$ cat src/rtl/score_display_scan_if.sv
// Signal bundle between the score BCD stage / board pins and the scan driver.
interface score_display_scan_if;
    logic [3:0] units_place;
    logic [3:0] tens_place;
    logic [3:0] hundreds_place;
    logic [3:0] thousands_place;
    logic       lz_blank_en;
    logic       display_en;
    logic [3:0] an;
    logic [6:0] seg;
    logic       dp;
    logic       frame_tick;

    // Source side: supplies digits and controls, observes the pins.
    modport master (
        output units_place, tens_place, hundreds_place, thousands_place,
        output lz_blank_en, display_en,
        input  an, seg, dp, frame_tick
    );

    // Scan driver side.
    modport slave (
        input  units_place, tens_place, hundreds_place, thousands_place,
        input  lz_blank_en, display_en,
        output an, seg, dp, frame_tick
    );
endinterface

$ cat src/rtl/score_display_scan.sv
// 4-digit multiplexed 7-segment scan driver with per-slot dead time,
// per-frame digit snapshot and leading-zero blanking.
module score_display_scan #(
    parameter int REFRESH_DIV  = 100000,
    parameter int BLANK_CYCLES = 1000,
    parameter int ACTIVE_LOW   = 1
) (
    input  logic                 clk,
    input  logic                 reset,
    score_display_scan_if.slave  bus
);
    localparam int         CW   = $clog2(REFRESH_DIV);
    localparam logic [CW-1:0] LAST = CW'(REFRESH_DIV - 1);
    localparam logic       POL  = (ACTIVE_LOW != 0);

    typedef enum logic {BLANK, DRIVE} phase_t;
    localparam phase_t PH0 = (BLANK_CYCLES > 0) ? BLANK : DRIVE;

    logic [CW-1:0]   slot_cnt, slot_nxt;
    logic [1:0]      digit_idx, digit_nxt;
    logic [3:0][3:0] snapshot, cur;
    phase_t          state, state_nxt;
    logic            frame_start;
    logic [3:0]      d;
    logic            blanked;
    logic [3:0]      an_on;
    logic [6:0]      seg_on;

    function automatic logic [6:0] decode(input logic [3:0] v);
        case (v)
            4'd0:    decode = 7'b0111111;
            4'd1:    decode = 7'b0000110;
            4'd2:    decode = 7'b1011011;
            4'd3:    decode = 7'b1001111;
            4'd4:    decode = 7'b1100110;
            4'd5:    decode = 7'b1101101;
            4'd6:    decode = 7'b1111101;
            4'd7:    decode = 7'b0000111;
            4'd8:    decode = 7'b1111111;
            4'd9:    decode = 7'b1101111;
            default: decode = 7'b1000000;
        endcase
    endfunction

    // Slot/digit counter successors; digit_idx wraps 3->0 naturally.
    always_comb begin
        slot_nxt  = (slot_cnt == LAST) ? '0 : slot_cnt + 1'b1;
        digit_nxt = (slot_cnt == LAST) ? digit_idx + 2'd1 : digit_idx;
    end

    // At frame start the live inputs are used directly so the cycle that
    // loads the snapshot already shows the new digits.
    always_comb begin
        frame_start = (slot_cnt == '0) && (digit_idx == 2'd0);
        cur = frame_start ? {bus.thousands_place, bus.hundreds_place,
                             bus.tens_place, bus.units_place} : snapshot;
        d = cur[digit_idx];
        blanked = 1'b0;
        if (bus.lz_blank_en) begin
            case (digit_idx)
                2'd3:    blanked = (cur[3] == 4'd0);
                2'd2:    blanked = (cur[3] == 4'd0) && (cur[2] == 4'd0);
                2'd1:    blanked = (cur[3] == 4'd0) && (cur[2] == 4'd0) && (cur[1] == 4'd0);
                default: blanked = 1'b0;
            endcase
        end
    end

    // Counters and per-frame snapshot.
    always_ff @(posedge clk) begin
        if (reset) begin
            slot_cnt  <= '0;
            digit_idx <= 2'd0;
            snapshot  <= '0;
        end else begin
            slot_cnt  <= slot_nxt;
            digit_idx <= digit_nxt;
            if (frame_start) snapshot <= cur;
        end
    end

    // Phase register: tracks which half of the slot slot_cnt is in.
    always_ff @(posedge clk) begin
        if (reset) state <= PH0;
        else       state <= state_nxt;
    end

    // Next phase follows the next slot count.
    always_comb begin
        state_nxt = (32'(slot_nxt) < BLANK_CYCLES) ? BLANK : DRIVE;
    end

    // Active-high pin values for the current slot position.
    always_comb begin
        an_on  = 4'b0000;
        seg_on = 7'b0000000;
        if (state == DRIVE && bus.display_en && !blanked) begin
            an_on[digit_idx] = 1'b1;
            seg_on           = decode(d);
        end
    end

    // Registered pins with polarity applied; reset forces everything off.
    always_ff @(posedge clk) begin
        if (reset) begin
            bus.an         <= {4{POL}};
            bus.seg        <= {7{POL}};
            bus.dp         <= POL;
            bus.frame_tick <= 1'b0;
        end else begin
            bus.an         <= an_on ^ {4{POL}};
            bus.seg        <= seg_on ^ {7{POL}};
            bus.dp         <= POL;
            bus.frame_tick <= frame_start;
        end
    end
endmodule

$ cat src/flat_wrapper.sv
// flat-port wrapper written by rule: the top's interface ports become plain ports
module score_display_scan_flat 
#(
    parameter int REFRESH_DIV  = 100000,
    parameter int BLANK_CYCLES = 1000,
    parameter int ACTIVE_LOW   = 1
)
  (clk, reset, bus_units_place, bus_tens_place, bus_hundreds_place, bus_thousands_place, bus_lz_blank_en, bus_display_en, bus_an, bus_seg, bus_dp, bus_frame_tick);
  score_display_scan_if bus_i ();
  input  logic clk;
  input  logic reset;
  input wire logic [$bits(bus_i.units_place)-1:0] bus_units_place;
  input wire logic [$bits(bus_i.tens_place)-1:0] bus_tens_place;
  input wire logic [$bits(bus_i.hundreds_place)-1:0] bus_hundreds_place;
  input wire logic [$bits(bus_i.thousands_place)-1:0] bus_thousands_place;
  input wire logic [$bits(bus_i.lz_blank_en)-1:0] bus_lz_blank_en;
  input wire logic [$bits(bus_i.display_en)-1:0] bus_display_en;
  output wire logic [$bits(bus_i.an)-1:0] bus_an;
  output wire logic [$bits(bus_i.seg)-1:0] bus_seg;
  output wire logic [$bits(bus_i.dp)-1:0] bus_dp;
  output wire logic [$bits(bus_i.frame_tick)-1:0] bus_frame_tick;
  assign bus_i.units_place = bus_units_place;
  assign bus_i.tens_place = bus_tens_place;
  assign bus_i.hundreds_place = bus_hundreds_place;
  assign bus_i.thousands_place = bus_thousands_place;
  assign bus_i.lz_blank_en = bus_lz_blank_en;
  assign bus_i.display_en = bus_display_en;
  assign bus_an = bus_i.an;
  assign bus_seg = bus_i.seg;
  assign bus_dp = bus_i.dp;
  assign bus_frame_tick = bus_i.frame_tick;
  score_display_scan #(.REFRESH_DIV(REFRESH_DIV), .BLANK_CYCLES(BLANK_CYCLES), .ACTIVE_LOW(ACTIVE_LOW)) u_core (.clk(clk), .reset(reset), .bus(bus_i));
endmodule
$ cat config.mk
export PLATFORM = asap7
export DESIGN_NAME = score_display_scan_flat
export DESIGN_NICKNAME = d
export VERILOG_FILES = /design/src/rtl/score_display_scan_if.sv /design/src/rtl/score_display_scan.sv /design/src/flat_wrapper.sv
export SDC_FILE = /design/constraint.sdc
export NUM_CORES = 1
export LEC_CHECK = 0
export ABC_CLOCK_PERIOD_IN_PS = 655
export BUFFER_PORTS_ARGS = -buffer_cell BUFx2_ASAP7_75t_R
export CORE_MARGIN = 0.5
export CORE_UTILIZATION = 35
export CORNER = WC
export DETAILED_ROUTE_END_ITERATION = 6
export PLACE_DENSITY = 0.63
export SETUP_SLACK_MARGIN = 10.0
export SYNTH_ARGS = -nofsm -noshare
export SYNTH_HDL_FRONTEND = slang
export SYNTH_SLANG_ARGS = --single-unit
$ cat constraint.sdc
# times in ps, capacitances in fF
create_clock -name clk -period 655 [get_ports clk]
set_input_delay 65.5 -clock clk [delete_from_list [all_inputs] [get_ports clk]]
set_output_delay 65.5 -clock clk [all_outputs]
set_load 2 [all_outputs]
# After elaboration in Yosys (flattened, before gate mapping)

Memory sizes are Yosys's and may differ from the RTL's.
Cells that the tools add are included.
Widths: inputs -> output; s select.

Register bits after elaboration: 48
Memory bits (read-only): 112
Output and inout bits: 13
Word-level logic and storage cells: 45
Memories kept: 1

Memories:

| name            | depth | width | read ports | clocked after memory_dff | wr ports | line                     | text |
|---|---|---|---|---|---|---|---|
| (no name shown) | 16    | 7     | 1          | 0                        | 0        | score_display_scan.sv:30 | `case (v)` |

Reduce and logical (&&, ||, !) cells: 12
Bitwise logic cells: 2
Magnitude comparators: 3
Mux-type cells: 11
Equality and inequality tests: 4
Add/subtract/negate cells: 2

Operators by type and width:

| cell                  | count |
|---|---|
| $add 17x1->17 const B | 1 |
| $eq 17x17->1 const B  | 1 |
| $logic_not 17->1      | 1 |
| $lt 17x10->1 const B  | 1 |
| $mux 17               | 1 |
| $mux 16               | 1 |
| $logic_not 4->1       | 3 |
| $bmux 4 s2            | 1 |
| $mux 4                | 2 |
| $mux 7                | 1 |
| $not 7->7             | 1 |
| $logic_and 1x1->1     | 6 |
| $eq 2x2->1 const B    | 2 |
| $not 4->4             | 1 |
| $lt 2x3->1 const B    | 1 |
| $mux 1                | 3 |
| $pmux 1 s3            | 1 |
| $add 2x1->2 const B   | 1 |
| $demux 1 s2           | 1 |
| $eq 2x1->1 const B    | 1 |
| $ge 2x1->1 const B    | 1 |
| $logic_not 2->1       | 1 |
| $logic_not 1->1       | 1 |

# Longest topological paths before layout

Gate-level depths: netlist of run 1.

Depth in word-level cells: 12
Gate-level depth with buffers: 11
Mapped depth without buffers: 8

# Least setup slack after synthesis of run 1

No wires, ideal clock.

Path type: flip-flop to flip-flop
Start point: register u_core.slot_cnt[0]
End point: register u_core.state
Path slack: 17.8 ps
Cell stages (with the launch flop): 9
Arrival: 608.0 ps
Setup time: 29.2 ps
Cell sequence: DFFHQNx1 OR5x1 OR5x1 OR3x1 OR4x1 AND2x2 AO221x1 OA211x2 NOR2x2

Longest elaborated chain between the ends: 4
Elaborated cells between the ends (all ways): 5
Classes of those cells: add/sub (1); order compare (1); eq/ne (1); mux (2)

RTL lines:

| item                                          | line                     | text |
|---|---|---|
| start, declared                               | score_display_scan.sv:19 | `logic [CW-1:0] slot_cnt, slot_nxt;` |
| start signal, assigned                        | score_display_scan.sv:76 | `slot_cnt <= slot_nxt;` |
| $add 17x1->17 or $eq 17x17->1 (tied branches) | score_display_scan.sv:47 | `slot_nxt = (slot_cnt == LAST) ? '0 : slot_cnt + 1'b1;` |
| $mux 17 *                                     | score_display_scan.sv:47 |  |
| $lt 17x10->1 *                                | score_display_scan.sv:90 | `state_nxt = (32'(slot_nxt) < BLANK_CYCLES) ? BLANK : DRIVE;` |
| $mux 1 *                                      | score_display_scan.sv:90 |  |
| end signal, assigned                          | score_display_scan.sv:85 | `else state <= state_nxt;` |
| end, declared                                 | score_display_scan.sv:22 | `phase_t state, state_nxt;` |

Every way passes the cells marked *; elsewhere a longest branch is shown, timed or not.
A chain may end at the register's enable or synchronous reset.

# Final worst setup path of run 1

Start point: register u_core.slot_cnt[13]
End point: register, netlist name u_core.bus.seg[3]

Longest elaborated chain between the ends: 12
Elaborated cells between the ends (all ways): 17
Classes of those cells: mux (6); bitwise (1); reduce/logical (9); memory (1)

RTL lines:

| item                                                 | line                     | text |
|---|---|---|
| $logic_not 17->1 *                                   | score_display_scan.sv:54 | `frame_start = (slot_cnt == '0) && (digit_idx == 2'd0);` |
| $logic_and 1x1->1 *                                  | score_display_scan.sv:54 |  |
| $mux 16 *                                            | score_display_scan.sv:55 | `cur = frame_start ? {bus.thousands_place, bus.hundreds_place,` |
| branches (longest 7 deep; another with $mem_v2 16x7) | --                       |  |
| $mux 7 *                                             | score_display_scan.sv:97 | `if (state == DRIVE && bus.display_en && !blanked) begin` |
| $not 7->7 (no source line) *                         | --                       |  |

Every way passes the cells marked *. The select of a mux whose other input is x is not followed.

==> results of run 1 <==
==> logic make-up after synthesis <==
logic type	share of synthesized area
simple gates	0.276
xor+xnor	0.0324
buf+inv	0.0908
flops	0.403
compound gates	0.196
other cells	0.00126
==> cells in the final DEF (no fill, tap or decap), types with 4 or more instances in the layout <==
cell / n
DFFHQNx1: 48
NAND2x1: 22
INVx1: 32
AND3x1: 19
OR3x1: 10
NOR2x1: 8
OR2x2: 8
AO21x1: 19
BUFx2: 49
AND2x2: 17
OA211x2: 17
AND4x1: 7
XOR2x2: 5
OR4x1: 5
OAI21x1: 11
AO221x1: 4
==> final timing paths <==
kind              slack (ps)  cells after the start                       startpoint                               to
hold / removal             5                      2                            reset   u_core.slot_cnt[16]$_SDFF_PP0_
setup reg to reg          40                      9   u_core.slot_cnt[13]$_SDFF_PP0_     u_core.bus.seg[3]$_SDFF_PP1_
setup / recovery          40                      9   u_core.slot_cnt[13]$_SDFF_PP0_     u_core.bus.seg[3]$_SDFF_PP1_
hold reg to reg           96                      2  u_core.snapshot[3]$_SDFFE_PP0P_  u_core.snapshot[3]$_SDFFE_PP0P_
==> layer usage <==
layer,wire length (um),track usage,vias to the layer above,part of all wire
M5,7,0.00965,0,0.012
M4,42,0.0193,20,0.072
M6,0,0,0,0
M3,277,0.123,103,0.48
M1,-,-,987,-
M2,254,0.143,1242,0.44
M7,0,0,-,0
==> layout make-up <==
| type | count | area, um2 | share of cell area |
|---|---|---|---|
| well taps | 72 | 2.10 | 0.0540 |
| flip-flops and latches | 48 | 14.0 | 0.360 |
| repair buffers | 43 | 3.13 | 0.0806 |
| inverters | 32 | 1.40 | 0.0360 |
| clock inverters | 1 | 0.0729 | 0.00187 |
| clock buffers | 7 | 0.642 | 0.0165 |
| multi-input cells | 172 | 17.5 | 0.450 |
| tie cells | 1 | 0.0437 | 0.00112 |
==> per-stage QoR <==
stage / worst slack, ps / area (um2) / instances / hold slack, ps
final: 40.5 / 38.9 / 376 / 5.45
after global routing: 15.7 / 38.9 / 376 / 0.132
after CTS: 41.0 / 38.9 / 376 / 5.25
after detailed placement: 57.2 / 38.2 / 368 / 97.4
after global placement: 58.3 / 38.2 / 368 / 96.5
after floorplan: 17.8 / 34.7 / 277 / 93.2
==> power groups by stage <==
stage / combinational [uW] / sequential [uW] / clock (uW)
5_1_grt: 28.5 / 75.4 / 36.6
2_1_floorplan: 25.1 / 77.8 / 0
6_report: 27.0 / 75.0 / 34.1
4_1_cts: 27.1 / 75.1 / 34.6
3_5_place_dp: 27.0 / 77.9 / 0
3_3_place_gp: 26.8 / 77.9 / 0
==> state kept, by name, indices dropped and copies added, names as in the netlist <==
name,flops
u_core.slot_cnt,17
u_core.digit_idx,2
u_core.bus.an,4
u_core.bus.seg,7
u_core.snapshot,16
u_core.bus.frame_tick,1
u_core.state,1
==> key figures, run 1 <==
Finish
  • Total Nets Final: about 320
  • Synth-to-layout area growth: 12.1%
  • ANT cells: 0
  • Share of post-route cells with drive strength above 1: 0.339
  • Finished Core Util: 0.405
  • Fill cell count: 484

Route
  • Total Routed Length: 581 um
  • 1st-iter DRT viols: 52
  • ANT nets after route: 0
  • Via count: 2352
  • WL/cell: between 1.5 and 2 um
  • Drt drc: 0
  • Vias/cell: 6.26
  • Drt first pass iters: 3

Critical path
  • Worst Path Required: 716 ps
  • CP endpoint kind: register
  • Crit-path max FO: 10
  • Worst Path Arrival: roughly 680 ps
  • CP max-delay cell: DFFHQNx1
  • CP bufs+invs: 1
  • Crit-path leading delay family: compound AO/OA/AOI/OAI gates
  • Startpoint Class: register
  • Kind of critical path: register to register
  • CP peak stage delay: 112 ps
  • Cell chain of the critical path: AND3x1, AND5x1, BUFx2, AND4x1, AOI21x1, OA211x2, AOI211x1, AO221x1, AO21x1

Clock tree
  • Cts repair resizes: 0
  • Worst-path clk slew: 69 ps
  • CTS tree: done
  • CTS buffer count: 5
  • CTS root buf: BUFx2
  • Deepest clock path buffer count: 2
  • Post-CTS Setup Bufs: 0
  • H-tree levels: 2
  • Skew-Pair Late Insertion Delay: between 80 and 90 ps
  • CTS hold repair buffers: 0
  • # clock sinks: 48

Timing
  • Worst slew margin relative to its limit: 0.248
  • TNS Setup: 0 ps
  • Final setup viols: 0
  • RSZ-0062 raised after global routing: false
  • Least-Margin Pin Slew: 241 ps
  • Post-route clock period utilization: 0.938
  • Final Max Tran Viols: 0
  • Max Freq: 1.63 GHz
  • Final Hold Fails: 0
  • Setup Skew: 10.9 ps
  • Minimum clock period: 615 ps

Logic synthesis
  • Cell count after synthesis: 277
  • Most frequent cell after synthesis: DFFHQNx1
  • Synth warnings: 1
  • Top post-synthesis cells by area: DFFHQNx1, OA211x2, NAND2x1
  • Mapped Area: around 35 um2
  • Post-synth ARST share: 0
  • Sequential fraction of the synthesis area: 0.403
  • Syn_nets: 297
  • Synthesized area per cell: 0.125 um2
  • Post-synthesis register bit count: 48
  • Synth cell types: 27
  • Synth top area share: 0.403
  • Yosys top cell by area: DFFHQNx1
  • Synth cell count leaders: DFFHQNx1, INVx1, BUFx2
  • Ys flop type: DFFHQNx1

Global routing
  • GR Overflow Total: 0
  • Number of global-route vias before repair: 2249
  • Largest net degree at the start of global routing: 27
  • First-pass GRT wire length: 972 um
  • Overall routing resource usage: 0.0609

Placement
  • I/O Buffers: 31
  • GPL Wtd Cong: 0.521
  • Post-DP HPWL: 448 um

Job
  • Max-cap violations: 0

Pwr
  • Final Total Pwr: 136 uW
  • Switching Fraction: 0.274
  • Flop pwr share: 0.551
  • Clock Power Share: 0.251
  • Pint: 98.3 uW
  • Pwr/cell area: about 3500 nW/um2
  • Sw power: 37.3 uW
  • Leak pwr: ~0.47 uW
  • Combinational group share of total power: 0.198
  • VDD IR max: 0.875 mV

Run status
  • Status: completed

Floorplan
  • DIE AREA: 120 um2
  • Die width: approximately 11 um
  • Initial Utilization: 0.361
  • Ports: 33
  • Die span in y: about 11 um
  • Placeable Area: 96.1 um2
  • # rows: 36

Min path
  • Worst Hold Class: input pin to register
(Power assumes the default switching activity.)
==> run 2, diff against run 1 <==
CAP_MARGIN = 30   (was default)
CORE_ASPECT_RATIO = 0.6   (was default)
==> key figures, run 2 (synthesis results as in run 1) <==
Timing
  • Minimum clock period: 593 ps
  • Final setup viols: 0
  • TNS Setup: 0 ps
  • Setup ws final: 62.1 ps
  • Post-route clock period utilization: 0.905
  • Setup Skew: 4.70 ps
  • Least-Margin Pin Slew: 251 ps
  • RSZ-0062 raised after global routing: false
  • Worst slew margin relative to its limit: 0.215
  • Final Hold Fails: 0
  • Final Max Tran Viols: 0
  • Max Freq: 1.69 GHz

Route
  • 1st-iter DRT viols: ~50
  • ANT nets after route: 0
  • WL/cell: 1.65 um
  • Vias/cell: 6.48
  • Drt first pass iters: 3
  • Total Routed Length: a little under 600 um
  • DR WL M3: 218 um
  • Via count: 2333
  • M4 routed WL: between 40 and 50 um
  • Routed M2 length: 314 um
  • Drt drc: 0

Placement
  • GPL Wtd Cong: around 0.57
  • DP Area: 37.7 um2
  • Post-DP HPWL: 462 um
  • Placed cell count: 352
  • I/O Buffers: 31
  • Place WS: 63.4 ps

Clock tree
  • Skew-Pair Late Insertion Delay: 84 ps
  • Cts repair resizes: 0
  • CTS root buf: BUFx4
  • CTS tree: done
  • Worst-path clk slew: ~39 ps
  • H-tree levels: 2
  • Deepest clock path buffer count: 2
  • CTS buffer count: 5
  • # clock sinks: 48
  • Post-CTS Setup Bufs: 0
  • CTS hold repair buffers: 0

Global routing
  • Largest net degree at the start of global routing: 27
  • Overall routing resource usage: 0.0637
  • First-pass GRT wire length: 967 um
  • Number of global-route vias before repair: around 2000
  • GR Overflow Total: 0

Finish
  • Largest register FFs: 17
  • Sequential cell area: 14.0 um2
  • Total Nets Final: 323
  • Most flops, register: u_core.slot_cnt
  • ANT cells: 0
  • Fill cell count: 494
  • Multi-input gate area: 17.5 um2
  • Fin cells: 360
  • Final Cell Area: between 30 and 40 um2
  • Largest registers: u_core.slot_cnt (17), u_core.snapshot (16), u_core.bus.seg (7)
  • Commonest cells after routing, fill and taps aside: DFFHQNx1, BUFx2, INVx1
  • Synth-to-layout area growth: 11.7%
  • Commonest non-fill, non-tap cell in the layout: DFFHQNx1
  • Finished Core Util: 0.401
  • Share of post-route cells with drive strength above 1: 0.339

Pwr
  • Switching Fraction: 0.258
  • Pint: 108 uW
  • Combinational group share of total power: 0.183
  • Flop pwr share: 0.514
  • Sw power: 37.8 uW
  • Pwr/cell area: 3780 nW/um2
  • Clock Power Share: 0.303
  • VDD IR max: roughly 0.96 mV
  • Leak pwr: 0.475 uW

Critical path
  • Worst Path Required: 737 ps
  • Startpoint Class: register
  • RR Startpoint: u_core.slot_cnt[13]$_SDFF_PP0_
  • Crit-path leading delay family: simple AND/OR/NAND/NOR gates
  • Crit-path max FO: 10
  • CP endpoint kind: register
  • Kind of critical path: register to register
  • Worst Path Arrival: 675 ps
  • Cell chain of the critical path: AND3x1, AND5x1, NAND3x1, BUFx2, AND5x1, OAI21x1, AOI211x1, BUFx2, OR3x1
  • CP max-delay cell: AND5x1
  • FF-to-FF path depth: 9
  • CP bufs+invs: 2
  • Reg-to-Reg End: u_core.bus.an[1]$_SDFF_PP1_
  • R2r setup slk: 62 ps
  • CP peak stage delay: ~110 ps

Min path
  • Worst hold path startpoint: reset
  • Worst Hold Class: input pin to register
  • Hold Path Sink: u_core.slot_cnt[16]$_SDFF_PP0_
  • Worst Hold Depth: 2

Floorplan
  • # rows: 28
  • Die width: 13.9 um
  • Ports: 33
  • Placeable Area: 96.8 um2
  • Die span in y: 8.71 um
  • DIE AREA: 121 um2
  • Initial Utilization: 0.359

Job
  • Max-cap violations: 0

Run status
  • Status: completed
## run 2: cell count changes in the layout (fill, tap and decap cells not counted)
cell	previous run	this run
BUFx10	1	2
BUFx2	49	43
BUFx4	0	5
BUFx4f	0	1
INVx3	1	0
## run 2: cell type report
| cell class | count | area share |
|---|---|---|
| sequential | 48 | 0.361 |
| tap | 56 | 0.0421 |
| tie | 1 | 0.00113 |
| clock buffer | 8 | 0.0267 |
| timing repair buffer | 43 | 0.0809 |
| inverter | 32 | 0.0361 |
| multi-input combinational | 172 | 0.452 |
## run 2: worst reg2reg max path, stage delays in order (launching register included)
cell and delay [ps]:
DFFHQNx1 103, AND3x1 54, AND5x1 106, NAND3x1 34, BUFx2 56, AND5x1 53, OAI21x1 24, AOI211x1 55
BUFx2 58, OR3x1 47
## run 2: worst max path at each step
stage / startpoint / endpoint / slack, ps / cells past startpoint
2_1_floorplan: u_core.slot_cnt[0]$_SDFF_PP0_ / u_core.state$_SDFF_PP0_ / 18 / 8
3_3_place_gp: u_core.slot_cnt[1]$_SDFF_PP0_ / u_core.state$_SDFF_PP0_ / 71 / 8
3_5_place_dp: u_core.slot_cnt[1]$_SDFF_PP0_ / u_core.state$_SDFF_PP0_ / 63 / 8
4_1_cts: u_core.slot_cnt[1]$_SDFF_PP0_ / u_core.state$_SDFF_PP0_ / 62 / 8
5_1_grt: u_core.slot_cnt[13]$_SDFF_PP0_ / u_core.bus.an[3]$_SDFF_PP1_ / 46 / 9
6_report: u_core.slot_cnt[13]$_SDFF_PP0_ / u_core.bus.an[1]$_SDFF_PP1_ / 62 / 9
## run 2: metrics by stage
stage               total power, uW  hold slack [ps]
floorplan                       103             93.2
global placement                105             98.1
detailed placement              105             97.0
CTS                             147             11.5
global route                    151             10.5
finish                          147             14.2
## run 2: layer usage
layer	vias to the layer above	share of wire	track usage
M7	-	0	0
M6	0	0	0
M5	2	0.020	0.0151
M4	22	0.079	0.0261
M3	105	0.37	0.0904
M2	1217	0.53	0.183
M1	987	-	-
## run 2: power by group through the flow
stage	Sequential, uW	Combinational [uW]	Clock (uW)
final	75.3	26.9	44.4
after detailed placement	78.1	26.7	0
after global routing	75.5	28.3	47.1
after global placement	78.1	26.6	0
after floorplan	77.8	25.1	0
after CTS	75.3	26.9	45.1
